--- config.mk ---
export PLATFORM = asap7
export DESIGN_NAME = gpio_irq_bank
export DESIGN_NICKNAME = d
export VERILOG_FILES = /design/src/rtl/gpio_irq_bank.sv
export SDC_FILE = /design/constraint.sdc
export NUM_CORES = 1
export LEC_CHECK = 0
export ABC_AREA = 1
export BUFFER_PORTS_ARGS = -buffer_cell BUFx2_ASAP7_75t_R
export CELL_PAD_IN_SITES_DETAIL_PLACEMENT = 1
export CELL_PAD_IN_SITES_GLOBAL_PLACEMENT = 1
export CORE_ASPECT_RATIO = 0.7
export CORE_MARGIN = 1.2
export CORE_UTILIZATION = 40
export CORNER = BC
export DETAILED_ROUTE_END_ITERATION = 12
export PLACE_DENSITY_LB_ADDON = 0.1
export SYNTH_ARGS = -nofsm -noshare
export SYNTH_HDL_FRONTEND = slang
export SYNTH_SLANG_ARGS = --single-unit
export TNS_END_PERCENT = 100
--- constraint.sdc ---
# times in ps, capacitances in fF
create_clock -name clk -period 1490 [get_ports clk]
set_input_delay 298 -clock clk [delete_from_list [all_inputs] [get_ports clk]]
set_output_delay 298 -clock clk [all_outputs]
set_load 0.5 [all_outputs]
--- src/rtl/gpio_irq_bank.sv ---
// gpio_irq_bank: register-mapped GPIO bank. Each set of pins has direction,
// output latch, a multi-flop input synchroniser and edge-detect interrupts
// with write-1-to-clear status, all merged onto a single level irq line.
module gpio_irq_bank #(
  parameter int NUM_GPIO_SETS = 4,
  parameter int GPIO_WIDTH    = 8,
  parameter int SYNC_STAGES   = 2
) (
  input  logic                                   clk,
  input  logic                                   rst,
  input  logic [$clog2(NUM_GPIO_SETS)+2:0]       addr,
  input  logic                                   wr_en,
  input  logic                                   rd_en,
  input  logic [GPIO_WIDTH-1:0]                  wr_data,
  output logic [GPIO_WIDTH-1:0]                  rd_data,
  output logic                                   rd_valid,
  input  logic [NUM_GPIO_SETS*GPIO_WIDTH-1:0]    gpio_in,
  output logic [NUM_GPIO_SETS*GPIO_WIDTH-1:0]    gpio_out,
  output logic [NUM_GPIO_SETS*GPIO_WIDTH-1:0]    gpio_oe,
  output logic                                   irq
);

  localparam int SET_W  = $clog2(NUM_GPIO_SETS);
  localparam int ADDR_W = SET_W + 3;
  localparam int TOT_W  = NUM_GPIO_SETS * GPIO_WIDTH;
  localparam int WARM_W = $clog2(SYNC_STAGES + 2);
  localparam logic [WARM_W-1:0] WARM_INIT = WARM_W'(SYNC_STAGES + 1);

  logic [GPIO_WIDTH-1:0] r_dir    [NUM_GPIO_SETS];
  logic [GPIO_WIDTH-1:0] r_out    [NUM_GPIO_SETS];
  logic [GPIO_WIDTH-1:0] r_irq_en [NUM_GPIO_SETS];
  logic [GPIO_WIDTH-1:0] r_edge   [NUM_GPIO_SETS];
  logic [GPIO_WIDTH-1:0] r_status [NUM_GPIO_SETS];
  logic [TOT_W-1:0]      r_sync   [SYNC_STAGES];
  logic [TOT_W-1:0]      r_prev;
  logic [WARM_W-1:0]     r_warm;
  logic [GPIO_WIDTH-1:0] r_rd_data;
  logic                  r_rd_valid;
  logic                  r_irq;

  logic [SET_W-1:0]      w_set;
  logic [2:0]            w_off;
  logic [TOT_W-1:0]      w_sync_in;
  logic [TOT_W-1:0]      w_rise;
  logic [TOT_W-1:0]      w_fall;
  logic [GPIO_WIDTH-1:0] w_w1c         [NUM_GPIO_SETS];
  logic [GPIO_WIDTH-1:0] w_event       [NUM_GPIO_SETS];
  logic [GPIO_WIDTH-1:0] w_next_status [NUM_GPIO_SETS];
  logic [GPIO_WIDTH-1:0] w_rd_mux;
  logic                  w_irq_next;

  assign w_set     = addr[ADDR_W-1:3];
  assign w_off     = addr[2:0];
  assign w_sync_in = r_sync[SYNC_STAGES-1];
  assign w_rise    = w_sync_in & ~r_prev;
  assign w_fall    = ~w_sync_in & r_prev;

  // Per-set edge events, status next-state, irq merge and read-data mux.
  // Unmapped set indices match no set, so they read 0 and ignore writes.
  always_comb begin
    w_rd_mux   = '0;
    w_irq_next = 1'b0;
    for (int s = 0; s < NUM_GPIO_SETS; s++) begin
      w_w1c[s] = (wr_en && (w_set == SET_W'(s)) && (w_off == 3'd4)) ? wr_data : '0;
      w_event[s] = '0;
      if (r_warm == '0) begin
        w_event[s] = ~r_dir[s] &
                     ((r_edge[s] & w_rise[s*GPIO_WIDTH +: GPIO_WIDTH]) |
                      (~r_edge[s] & w_fall[s*GPIO_WIDTH +: GPIO_WIDTH]));
      end
      // A clear and a new event on the same bit: the event wins.
      w_next_status[s] = (r_status[s] & ~w_w1c[s]) | w_event[s];
      w_irq_next = w_irq_next | (|(w_next_status[s] & r_irq_en[s]));
      if (w_set == SET_W'(s)) begin
        case (w_off)
          3'd0:    w_rd_mux = r_dir[s];
          3'd1:    w_rd_mux = (r_dir[s] & r_out[s]) |
                              (~r_dir[s] & w_sync_in[s*GPIO_WIDTH +: GPIO_WIDTH]);
          3'd2:    w_rd_mux = r_irq_en[s];
          3'd3:    w_rd_mux = r_edge[s];
          3'd4:    w_rd_mux = r_status[s];
          default: w_rd_mux = '0;
        endcase
      end
    end
  end

  // Configuration registers, output latch and interrupt status.
  always_ff @(posedge clk or posedge rst) begin
    if (rst) begin
      for (int s = 0; s < NUM_GPIO_SETS; s++) begin
        r_dir[s]    <= '0;
        r_out[s]    <= '0;
        r_irq_en[s] <= '0;
        r_edge[s]   <= '0;
        r_status[s] <= '0;
      end
    end else begin
      for (int s = 0; s < NUM_GPIO_SETS; s++) begin
        r_status[s] <= w_next_status[s];
        if (wr_en && (w_set == SET_W'(s))) begin
          case (w_off)
            3'd0:    r_dir[s]    <= wr_data;
            3'd1:    r_out[s]    <= wr_data;
            3'd2:    r_irq_en[s] <= wr_data;
            3'd3:    r_edge[s]   <= wr_data;
            default: ;
          endcase
        end
      end
    end
  end

  // Input synchroniser, previous-sample register and post-reset warm-up
  // counter that masks the edges produced while the chain fills.
  always_ff @(posedge clk or posedge rst) begin
    if (rst) begin
      for (int i = 0; i < SYNC_STAGES; i++) r_sync[i] <= '0;
      r_prev <= '0;
      r_warm <= WARM_INIT;
    end else begin
      r_sync[0] <= gpio_in;
      for (int i = 1; i < SYNC_STAGES; i++) r_sync[i] <= r_sync[i-1];
      r_prev <= w_sync_in;
      if (r_warm != '0) r_warm <= r_warm - 1'b1;
    end
  end

  // Registered read port (data held between reads) and interrupt line.
  always_ff @(posedge clk or posedge rst) begin
    if (rst) begin
      r_rd_data  <= '0;
      r_rd_valid <= 1'b0;
      r_irq      <= 1'b0;
    end else begin
      r_rd_valid <= rd_en;
      if (rd_en) r_rd_data <= w_rd_mux;
      r_irq <= w_irq_next;
    end
  end

  for (genvar s = 0; s < NUM_GPIO_SETS; s++) begin : g_pads
    assign gpio_out[s*GPIO_WIDTH +: GPIO_WIDTH] = r_out[s];
    assign gpio_oe[s*GPIO_WIDTH +: GPIO_WIDTH]  = r_dir[s];
  end

  assign rd_data  = r_rd_data;
  assign rd_valid = r_rd_valid;
  assign irq      = r_irq;

endmodule
==> results of run 1 <==
cells by family after synthesis:
| family | Yosys count |
|---|---|
| other | 1 |
| flip-flops | 268 |
| buffers and inverters | 290 |
| AO/OA/AOI/OAI | 402 |
| AND/OR/NAND/NOR | 405 |
flip-flops by register name (all words and copies together), names as in the netlist, 2 cells and up:
register	count
r_sync	32
rd_data	8
gpio_oe	32
r_warm	2
w_sync_in	32
r_prev	32
r_edge	32
gpio_out	32
r_status	32
r_irq_en	32
cells in the final DEF, fill, tap and decap left out, drive strengths merged:
master     instances
TIEHI            268
OR2               33
CKINVDC            1
AO21             187
NAND2             70
OAI21             62
OA21              35
DFFASRHQN        268
AND2              10
AND4               2
OR4               10
NOR2             213
NOR3              21
BUF              151
OAI22              9
AO22               6
NAND3              3
OR3                2
AOI21             90
AND3              41
AOI22              4
INV              240
AOI221             9
per-stage QoR:
stage               cells  total power (µW)
finish               1906             686.0
global route         1906             708.3
CTS                  1905             689.5
detailed placement   1879             473.7
global placement     1879             472.2
floorplan            1633             436.3
cell type report:
type,count,share of cell area
Sequential cell,268,0.4511
Multi-Input combinational cell,807,0.3553
Tie cell,268,0.05206
Inverter,239,0.04662
Timing Repair Buffer,127,0.04299
Clock buffer,24,0.02803
Tap cell,171,0.02214
Clock inverter,2,0.001748
per-layer routing:
metal,vias up,GRT usage,share of wire
M4,117,0.02427,0.084
M1,4797,-,-
M6,0,0,0.0013
M5,3,0.01601,0.026
M3,742,0.2068,0.48
M7,-,0,0
M2,8072,0.2591,0.41
power groups by stage:
stage / clock, µW / combinational [µW] / sequential (µW)
2_1_floorplan: 0 / 136 / 301
3_3_place_gp: 0 / 173 / 299
3_5_place_dp: 0 / 175 / 299
4_1_cts: 220 / 175 / 294
5_1_grt: 227 / 185 / 296
6_report: 217 / 174 / 294
worst max-delay path, stage by stage:
cell and delay (ps):
BUFx2 17, INVx1 31, AND3x1 108, NAND2x1 83
NOR2x1 17, AO21x1 15
final timing paths:
check	to	slack (ps)	depth (start not counted)
setup reg to reg	irq	1195	9
hold / removal	w_sync_in[16]	26	1
min in group asynchronous	r_sync[40]	247	2
hold reg to reg	w_sync_in[16]	26	1
max in group asynchronous	gpio_out[24]	1087	3
setup / recovery	r_irq_en[15]	958	6
==> key figures, run 1 <==
Status
  – Status: finished with violations
  – Failing checks: slew limit

Floorplanning
  – Row cnt: 68
  – Die W: 28.88 µm
  – Die Y: 20.94 µm
  – Initial Util: 0.4050
  – Core Area: 484.8 µm²
  – Die area: 604.6 µm²
  – I/O Pins: 123

Detailed routing
  – Wire length on M4: 437 µm
  – Detailed Routing Iterations Pass 1: 4
  – M2 wire length: 2151 µm
  – Routed via count: 13730
  – Final wirelength: 5222 µm
  – # DRC: 0
  – Post-DR wirelength/cell: 2.740 µm
  – DRT antenna net count: 0
  – Via density per instance: 7.204
  – Initial DRC Count: 249
  – M3 WL: 2488 µm

STA
  – Skew final: 5.667 ps
  – Fin crit period: 532.0 ps
  – Tightest Pin Transition: 354.3 ps
  – Hold Vio Cnt, Final: 0
  – FMAX: 1880 MHz
  – Relative slew slack: -0.1072
  – Final setup viols: 0
  – Slew Limit Fails: 44
  – Period utilization: 0.3570
  – Final worst slack: 958.0 ps
  – RSZ-0062 raised after global routing: no
  – Final hold slack: 26.30 ps
  – Post-route setup TNS: 0 ps

Yosys
  – Count leader, synth: DFFASRHQNx1
  – Synthesis-stage register bit count: 268
  – Share of the synthesized area in the top cell type: 0.5175
  – Compound-Gate Fraction of Synth Area: 0.2148
  – Synth Instances: 1366
  – Post-synthesis cell area: 196.3 µm²
  – YS warnings: 1
  – Xor-xnor portion of the synthesized cell area: 0
  – Post-synth top cells: 268 x DFFASRHQNx1, 238 x INVx1, 207 x NOR2x1
  – Fraction of the mapped netlist area in simple logic gates: 0.1926
  – Adder-cell area share of the yosys netlist: 0
  – Avg Cell Area, Syn: 0.1437 µm²
  – Yosys cell types: 28
  – Dominant synthesized flop cell: DFFASRHQNx1
  – Post-synth top area cell: DFFASRHQNx1
  – Asr flop ratio synth: 1.000
  – Synth top area cells: DFFASRHQNx1 52%, NOR2x1 9.2%, AO21x1 8.3%, AOI21x1 5.3%, INVx1 5.3%
  – Largest family of logic cells by synthesized area: compound AO/OA/AOI/OAI gates
  – Sequential area share after synthesis: 0.5175

Worst setup path
  – CP Capture Type: flop
  – CP Class: input port to flop
  – Worst Path Max Fanout: 23
  – RR Startpoint: r_warm[0]
  – Critical path launch point type: input port
  – Arr. time, crit path: 580 ps
  – CP Launch Point: addr[2]
  – Worst Path Required: 1538 ps

Clock tree
  – CTS Root Cell: BUFx8
  – H-tree depth: 1
  – Post-CTS Hold Buffers: 0
  – Clk sinks: 268
  – CTS tree: built
  – Reg clk slew, reported paths: 14 ps
  – Post-cts sizing count: 0
  – Worst-case clock buffer depth: 3
  – Post-CTS setup buffers: 0
  – CTS Buf Count: 16
  – Worst skew pair latency: 67 ps

Pwr
  – Net Sw Frac: 0.3289
  – NetSw: 225.6 µW
  – Clock power frac: 0.317
  – P_leak: 0.09930 µW
  – Int Pwr: 460.3 µW
  – Cell Pwr Density: 3046 mW/mm²
  – Combinational share of power: 0.254
  – Seq pwr share: 0.429
  – Peak VDD IR: 1308 µV

Layout
  – Fin area: 225.2 µm²
  – Share of cells above drive strength 1: 0.1389
  – Multi-input gate area: 80.00 µm²
  – # diodes: 0
  – FF+latch area: 101.6 µm²
  – Fillers: 3187
  – Nets: 1776
  – Core Util, Final: 0.4645
  – Area growth, synth to finish: 14.70%

GRT
  – Largest net degree at the start of global routing: 115
  – First-pass GRT wire length: 7606 µm
  – Global Route Usage Sum: 0.1035
  – Grt ovf: 0
  – Vias in the first global route: 12240

Placed design
  – Dpl ws: 900.9 ps
  – Final HPWL DP: 3657 µm
  – Port-buffer cells: 122
  – GP Congestion: 0.5805
  – Placed cell areas: 218.2 µm²

Flow run
  – Max-Cap Viols: 0

Worst hold path
  – Worst hold-check path type: flop to flop
  – HP Start: r_sync[48]
Note: power is estimated with default switching activity, not from simulation.
==> run 2, diff against run 1 <==
Settings changed: ABC_AREA 1 to 0.
Clock period 1490 ps to 505 ps, I/O delays scaled along.
==> key figures, run 2 <==
Detailed routing
  – Final wirelength: 5651 µm (+8.2%)
  – Routed via count: 14590 (+6.2%)
  – Initial DRC Count: 449 (+80%)
  – Detailed Routing Iterations Pass 1: 4 (unchanged)
  – M2 wire length: 2211 µm (+2.8%)
  – DRT antenna net count: 0 (unchanged)
  – Post-DR wirelength/cell: 3.113 µm (+14%)
  – # DRC: 0 (unchanged)
  – Via density per instance: 8.036 (+12%)
  – Wire length on M4: 648 µm (+48%)
  – M3 WL: 2616 µm (+5.1%)

Worst setup path
  – CP Class: flop to flop
  – R2R Setup Slk: 167 ps (-1028 ps)
  – Worst path top cell family by delay: simple AND/OR/NAND/NOR gates
  – Worst reg2reg path endpoint: irq
  – Slowest stage delay, CP: 74 ps (-34 ps)
  – Critical path launch point type: flop
  – RR Startpoint: r_warm[1]
  – Arr. time, crit path: 395 ps (-184 ps)
  – Worst path slowest cell: DFFASRHQNx1
  – Cells along the critical path: AND2x2, OA211x2, AO32x1, OR4x1, OR5x1, OR4x1
  – CP Capture Type: flop
  – Cell repeated most along the worst path: OR4x1
  – Worst Path Required: 563 ps (-975 ps)
  – Reg2reg path depth: 6 (-3)
  – WP buf/inv: 0 (-2)
  – Worst Path Max Fanout: 35 (+52%)

Yosys
  – Count leader, synth: DFFASRHQNx1
  – Share of the synthesized area in the top cell type: 0.5365 (+0.01909)
  – Synth Instances: 1295 (-5.2%)
  – Synth top area cells: DFFASRHQNx1 54%, OA21x2 7.4%, AO21x1 5.9%, INVx1 5.7%, AO32x1 4.2%
  – Asr flop ratio synth: 1.000 (unchanged)
  – Post-synth top cells: 268 x DFFASRHQNx1, 247 x INVx1, 137 x OA21x2
  – Sequential area share after synthesis: 0.5365 (+0.01909)
  – Yosys cell types: 34 (+21%)
  – Dominant synthesized flop cell: DFFASRHQNx1
  – YS warnings: 1 (unchanged)
  – Avg Cell Area, Syn: 0.1462 µm² (+1.7%)
  – Synthesis-stage register bit count: 268 (unchanged)
  – Post-synth top area cell: DFFASRHQNx1
  – Post-synthesis cell area: 189.4 µm² (-3.6%)

Layout
  – Area growth, synth to finish: 14.45%
  – Nets: 1691 (-4.8%)
  – FF+latch area: 101.6 µm² (unchanged)
  – Fillers: 2941 (-7.7%)
  – Multi-input gate area: 70.93 µm² (-11%)
  – Fin area: 216.7 µm² (-3.8%)
  – Share of cells above drive strength 1: 0.2365 (+0.09760)
  – # diodes: 0 (unchanged)
  – Leading cell types in the layout, fill and taps excluded: 268 x DFFASRHQNx1, 268 x TIEHIx1, 246 x INVx1
  – Core Util, Final: 0.4692 (+0.004709)

STA
  – Final hold slack: 30.35 ps (+4.059 ps)
  – Post-route setup TNS: 0 ps (unchanged)
  – Hold Vio Cnt, Final: 0 (unchanged)
  – Tightest Pin Transition: 292.2 ps (-62.10 ps)
  – Final setup viols: 0 (unchanged)
  – FMAX: 2961 MHz
  – Slew Limit Fails: 0 (-100%)
  – RSZ-0062 raised after global routing: no
  – Relative slew slack: 0.08683 (+0.1941)
  – Fin crit period: 337.8 ps
  – Skew final: 6.841 ps (+1.174 ps)
  – Period utilization: 0.6688

GRT
  – Largest net degree at the start of global routing: 114 (-0.87%)
  – Global Route Usage Sum: 0.1139 (+0.01033)
  – Vias in the first global route: 12660 (+3.4%)
  – First-pass GRT wire length: 8186 µm (+7.6%)
  – Grt ovf: 0 (unchanged)

Worst hold path
  – HP Start: r_sync[55]
  – WHS Path Cells: 1 (unchanged)
  – Worst hold-check path type: flop to flop
  – WHS Endpoint: w_sync_in[23]

Flow run
  – Max-Cap Viols: 0 (unchanged)

Clock tree
  – Worst skew pair latency: 67 ps (about the same)
  – CTS Buf Count: 15 (-1)
  – CTS tree: built
  – CTS Root Cell: BUFx8
  – Post-CTS Hold Buffers: 0 (unchanged)
  – Reg clk slew, reported paths: 16 ps (+2 ps)
  – H-tree depth: 1 (unchanged)
  – Post-CTS setup buffers: 0 (unchanged)
  – Clk sinks: 268 (unchanged)
  – Worst-case clock buffer depth: 3 (unchanged)
  – Post-cts sizing count: 0 (unchanged)

Placed design
  – Port-buffer cells: 122 (unchanged)
  – Placed cell areas: 210.7 µm² (-3.4%)
  – GP Congestion: 0.6075 (+4.7%)
  – Final HPWL DP: 4055 µm (+11%)

Floorplanning
  – Die W: 28.40 µm (-1.6%)
  – I/O Pins: 123 (unchanged)
  – Core Area: 461.9 µm² (-4.7%)
  – Initial Util: 0.4099 (+0.004975)
  – Row cnt: 66 (-2.9%)
  – Die area: 585.2 µm² (-3.2%)
  – Die Y: 20.60 µm (-1.6%)

Pwr
  – Peak VDD IR: 3319 µV (+150%)
  – P_leak: 0.09830 µW (-1.0%)
  – Cell Pwr Density: 9908 mW/mm² (+230%)

Status
  – Status: finished, final reports clean
==> run 2: cell types whose count changed in the layout (fill, tap and decap cells not counted), moves of 14 or more <==
cell / delta
AOI21x1: -75
OA21x2: +102
NOR2x1: -189
NAND2x1: +17
AND3x1: +14
AO21x1: -59
OAI21x1: -54
OR3x1: +28
OA211x2: +41
OR2x2: -17
NOR3x1: -21
AO32x1: +68
==> run 2: area by class of cell <==
type / count / share of cell area
sequential: 268 / 0.4688
multi-input combinational: 702 / 0.3273
tie: 268 / 0.05409
inverter: 248 / 0.05039
timing repair buffer: 139 / 0.04952
clock buffer: 22 / 0.02691
tap: 166 / 0.02234
clock inverter: 2 / 0.0006728
==> run 2: metal layers <==
metal / track usage / share of wire / up-vias
M7: 0 / 0 / -
M6: 0 / 0.00035 / 0
M5: 0.02036 / 0.030 / 4
M4: 0.03467 / 0.11 / 147
M3: 0.2161 / 0.46 / 1044
M2: 0.2892 / 0.39 / 8555
M1: - / - / 4835
==> run 2: power breakdown <==
part / leakage, µW / internal [µW] / switching (µW)
registers: 0.0323 / 845 / 89.2
clock network: 0.00584 / 325 / 282
logic: 0.0602 / 304 / 302
total: 0.0983 / 1470 / 673
==> run 2: worst max-delay path by stage <==
stage	startpoint	end	cells after the start	slack, ps
after floorplan	rst	r_warm[0]	1	53
after global placement	addr[4]	irq	8	144
after detailed placement	addr[4]	irq	8	140
after CTS	r_warm[1]	irq	6	182
after global routing	r_warm[1]	irq	6	171
final	r_warm[1]	irq	6	167
==> run 2: cell families (layout without fill, tap and decap cells) <==
logic type             after synthesis  after routing  synth area share
AOI/OAI and AO/OA                  450            450            0.2555
buffers and inverters              324            411           0.08863
DFF                                268            268            0.5365
other                                1            268         0.0002310
and+or+nand+nor                    252            252            0.1191
==> run 2: through the flow <==
stage	setup WS, ps	total power, µW	std cells
after floorplan	53.32	1406	1562
after global placement	144.3	1548	1791
after detailed placement	140.1	1551	1791
after CTS	181.7	2149	1815
after global routing	171.4	2206	1815
final	167.2	2147	1815
==> run 3, diff against run 2 <==
Clock period 505 ps to 295 ps, I/O delays scaled along.
==> key figures, run 3 (synthesized netlist as in run 2, its figures left out) <==
Layout
  – Area growth, synth to finish: 17.84%
  – Final Non-Filler Cells: 1889 (+4.1%)
  – # diodes: 0 (unchanged)
  – Share of cells above drive strength 1: 0.2693 (+0.03279)
  – Fillers: 3076 (+4.6%)
  – Nets: 1764 (+4.3%)
  – Leading cell types in the layout, fill and taps excluded: 268 x DFFASRHQNx1, 268 x TIEHIx1, 246 x INVx1

Detailed routing
  – Routed via count: 15050 (+3.2%)
  – M3 WL: 2758 µm (+5.4%)
  – Final wirelength: 5914 µm (+4.7%)
  – Detailed Routing Iterations Pass 1: 4 (unchanged)
  – Via density per instance: 7.966 (-0.87%)
  – M2 wire length: 2247 µm (+1.6%)
  – # DRC: 0 (unchanged)
  – Initial DRC Count: 456 (+1.6%)
  – Wire length on M4: 694 µm (+7.1%)
  – Post-DR wirelength/cell: 3.131 µm (+0.55%)
  – DRT antenna net count: 0 (unchanged)

STA
  – Final setup viols: 0 (unchanged)
  – Hold Vio Cnt, Final: 0 (unchanged)
  – RSZ-0062 raised after global routing: no
  – Period utilization: 0.9100 (+0.2412)
  – Skew final: 6.648 ps (-0.1929 ps)
  – Relative slew slack: 0.5312 (+0.4444)
  – Post-route setup TNS: 0 ps (unchanged)
  – Slew Limit Fails: 0 (unchanged)
  – FMAX: 3725 MHz (+26%)
  – Tightest Pin Transition: 150.0 ps (-142.2 ps)
  – Fin crit period: 268.5 ps (-69.31 ps)

Worst setup path
  – Critical path launch point type: flop
  – Worst Path Required: 351 ps (-212 ps)
  – Arr. time, crit path: 324 ps (-71 ps)
  – Reg2reg path depth: 7 (+1)
  – CP Class: flop to flop
  – Worst Path Max Fanout: 18 (-49%)
  – CP Capture Type: flop
  – R2R Setup Slk: 27 ps (-141 ps)
  – Crit path capture: irq
  – Worst reg2reg path endpoint: irq
  – CP Launch Point: r_warm[0]
  – RR Startpoint: r_warm[0]

GRT
  – Grt ovf: 0 (unchanged)
  – Largest net degree at the start of global routing: 62 (-46%)
  – First-pass GRT wire length: 8461 µm (+3.4%)
  – Global Route Usage Sum: 0.1185 (+0.004649)
  – Vias in the first global route: 13160 (+3.9%)

Clock tree
  – CTS Buf Count: 15 (unchanged)
  – Worst skew pair latency: 65 ps (-2 ps)
  – CTS tree: built
  – Post-cts sizing count: 0 (unchanged)
  – CTS Root Cell: BUFx8
  – Worst-case clock buffer depth: 3 (unchanged)
  – Clk sinks: 268 (unchanged)
  – Reg clk slew, reported paths: 17 ps (about the same)
  – H-tree depth: 1 (unchanged)
  – Post-CTS setup buffers: 0 (unchanged)

Floorplanning
  – Initial Util: 0.4099 (unchanged)
  – Die W: 28.40 µm (unchanged)
  – Row cnt: 66 (unchanged)
  – Core Area: 461.9 µm² (unchanged)
  – Die Y: 20.60 µm (unchanged)
  – I/O Pins: 123 (unchanged)
  – Die area: 585.2 µm² (unchanged)

Flow run
  – Max-Cap Viols: 0 (unchanged)

Pwr
  – Peak VDD IR: 5492 µV (+65%)
  – P_leak: 0.1037 µW (+5.5%)
  – Cell Pwr Density: 16620 mW/mm² (+68%)

Placed design
  – Port-buffer cells: 122 (unchanged)
  – Final HPWL DP: 4348 µm (+7.2%)
  – GP Congestion: 0.6180 (+1.7%)
  – Placed insts: 1826 (+2.0%)

Worst hold path
  – Worst hold-check path type: input port to flop

Status
  – Status: finished, final reports clean
==> run 3: changes by cell type in the layout (fill, tap and decap cells not counted), sizes merged <==
cell	previous run	this run
BUF	161	234
INV	250	251
==> run 3: per-layer routing <==
| layer | share of wire | global-route usage |
|---|---|---|
| M7 | 0 | 0 |
| M2 | 0.38 | 0.2923 |
| M6 | 0 | 0 |
| M5 | 0.036 | 0.02518 |
| M3 | 0.47 | 0.2300 |
| M4 | 0.12 | 0.03454 |
==> run 3: worst max-delay path, stage by stage, from the launching register on <==
cell         delay [ps]
DFFASRHQNx1          44
AND2x2               30
BUFx3                28
OA211x2              43
AO32x1               26
OR4x1                24
OR5x1                27
OR4x1                27
==> run 3: worst min path at each step <==
stage / to / slack, ps / startpoint / cells past startpoint
after floorplan: w_sync_in[0] / 31 / r_sync[32] / 1
after global placement: w_sync_in[18] / 31 / r_sync[50] / 1
after detailed placement: w_sync_in[18] / 31 / r_sync[50] / 1
after CTS: r_sync[55] / 0.1 / gpio_in[23] / 2
after global routing: r_sync[39] / 0.6 / gpio_in[7] / 2
final: r_sync[43] / 4 / gpio_in[11] / 2
==> run 3: timing repair <==
action                                 CTS  global route
endpoints found under the hold margin   32             2
setup endpoints to repair                0             0
hold buffers                            36             2
==> run 3: where the power goes <==
part / internal [µW] / switching [µW] / total (µW)
logic: 539 / 527 / 1070
clock network: 556 / 489 / 1040
registers: 1440 / 153 / 1600
total: 2540 / 1170 / 3710
==> run 3: layout make-up <==
class / instances / area, µm² / area share
Sequential cell: 268 / 101.6 / 0.4553
Multi-Input combinational cell: 702 / 70.93 / 0.3179
Timing Repair Buffer: 212 / 17.09 / 0.07658
Tie cell: 268 / 11.72 / 0.05254
Inverter: 248 / 10.92 / 0.04894
Clock buffer: 22 / 5.788 / 0.02594
Tap cell: 166 / 4.841 / 0.02169
Clock inverter: 3 / 0.2479 / 0.001111
==> run 3: metrics by stage <==
stage	area (µm²)	hold WS [ps]	setup slack (ps)	utilization	total power, µW
floorplan	201.1	30.83	0.1479	-	2402
global placement	214.3	31.08	23.00	0.4640	2663
detailed placement	214.3	31.23	20.00	0.4640	2670
CTS	223.0	0.1340	34.30	0.4828	3709
global route	223.1	0.5573	25.51	0.4831	3813
finish	223.1	3.561	26.54	0.4831	3709
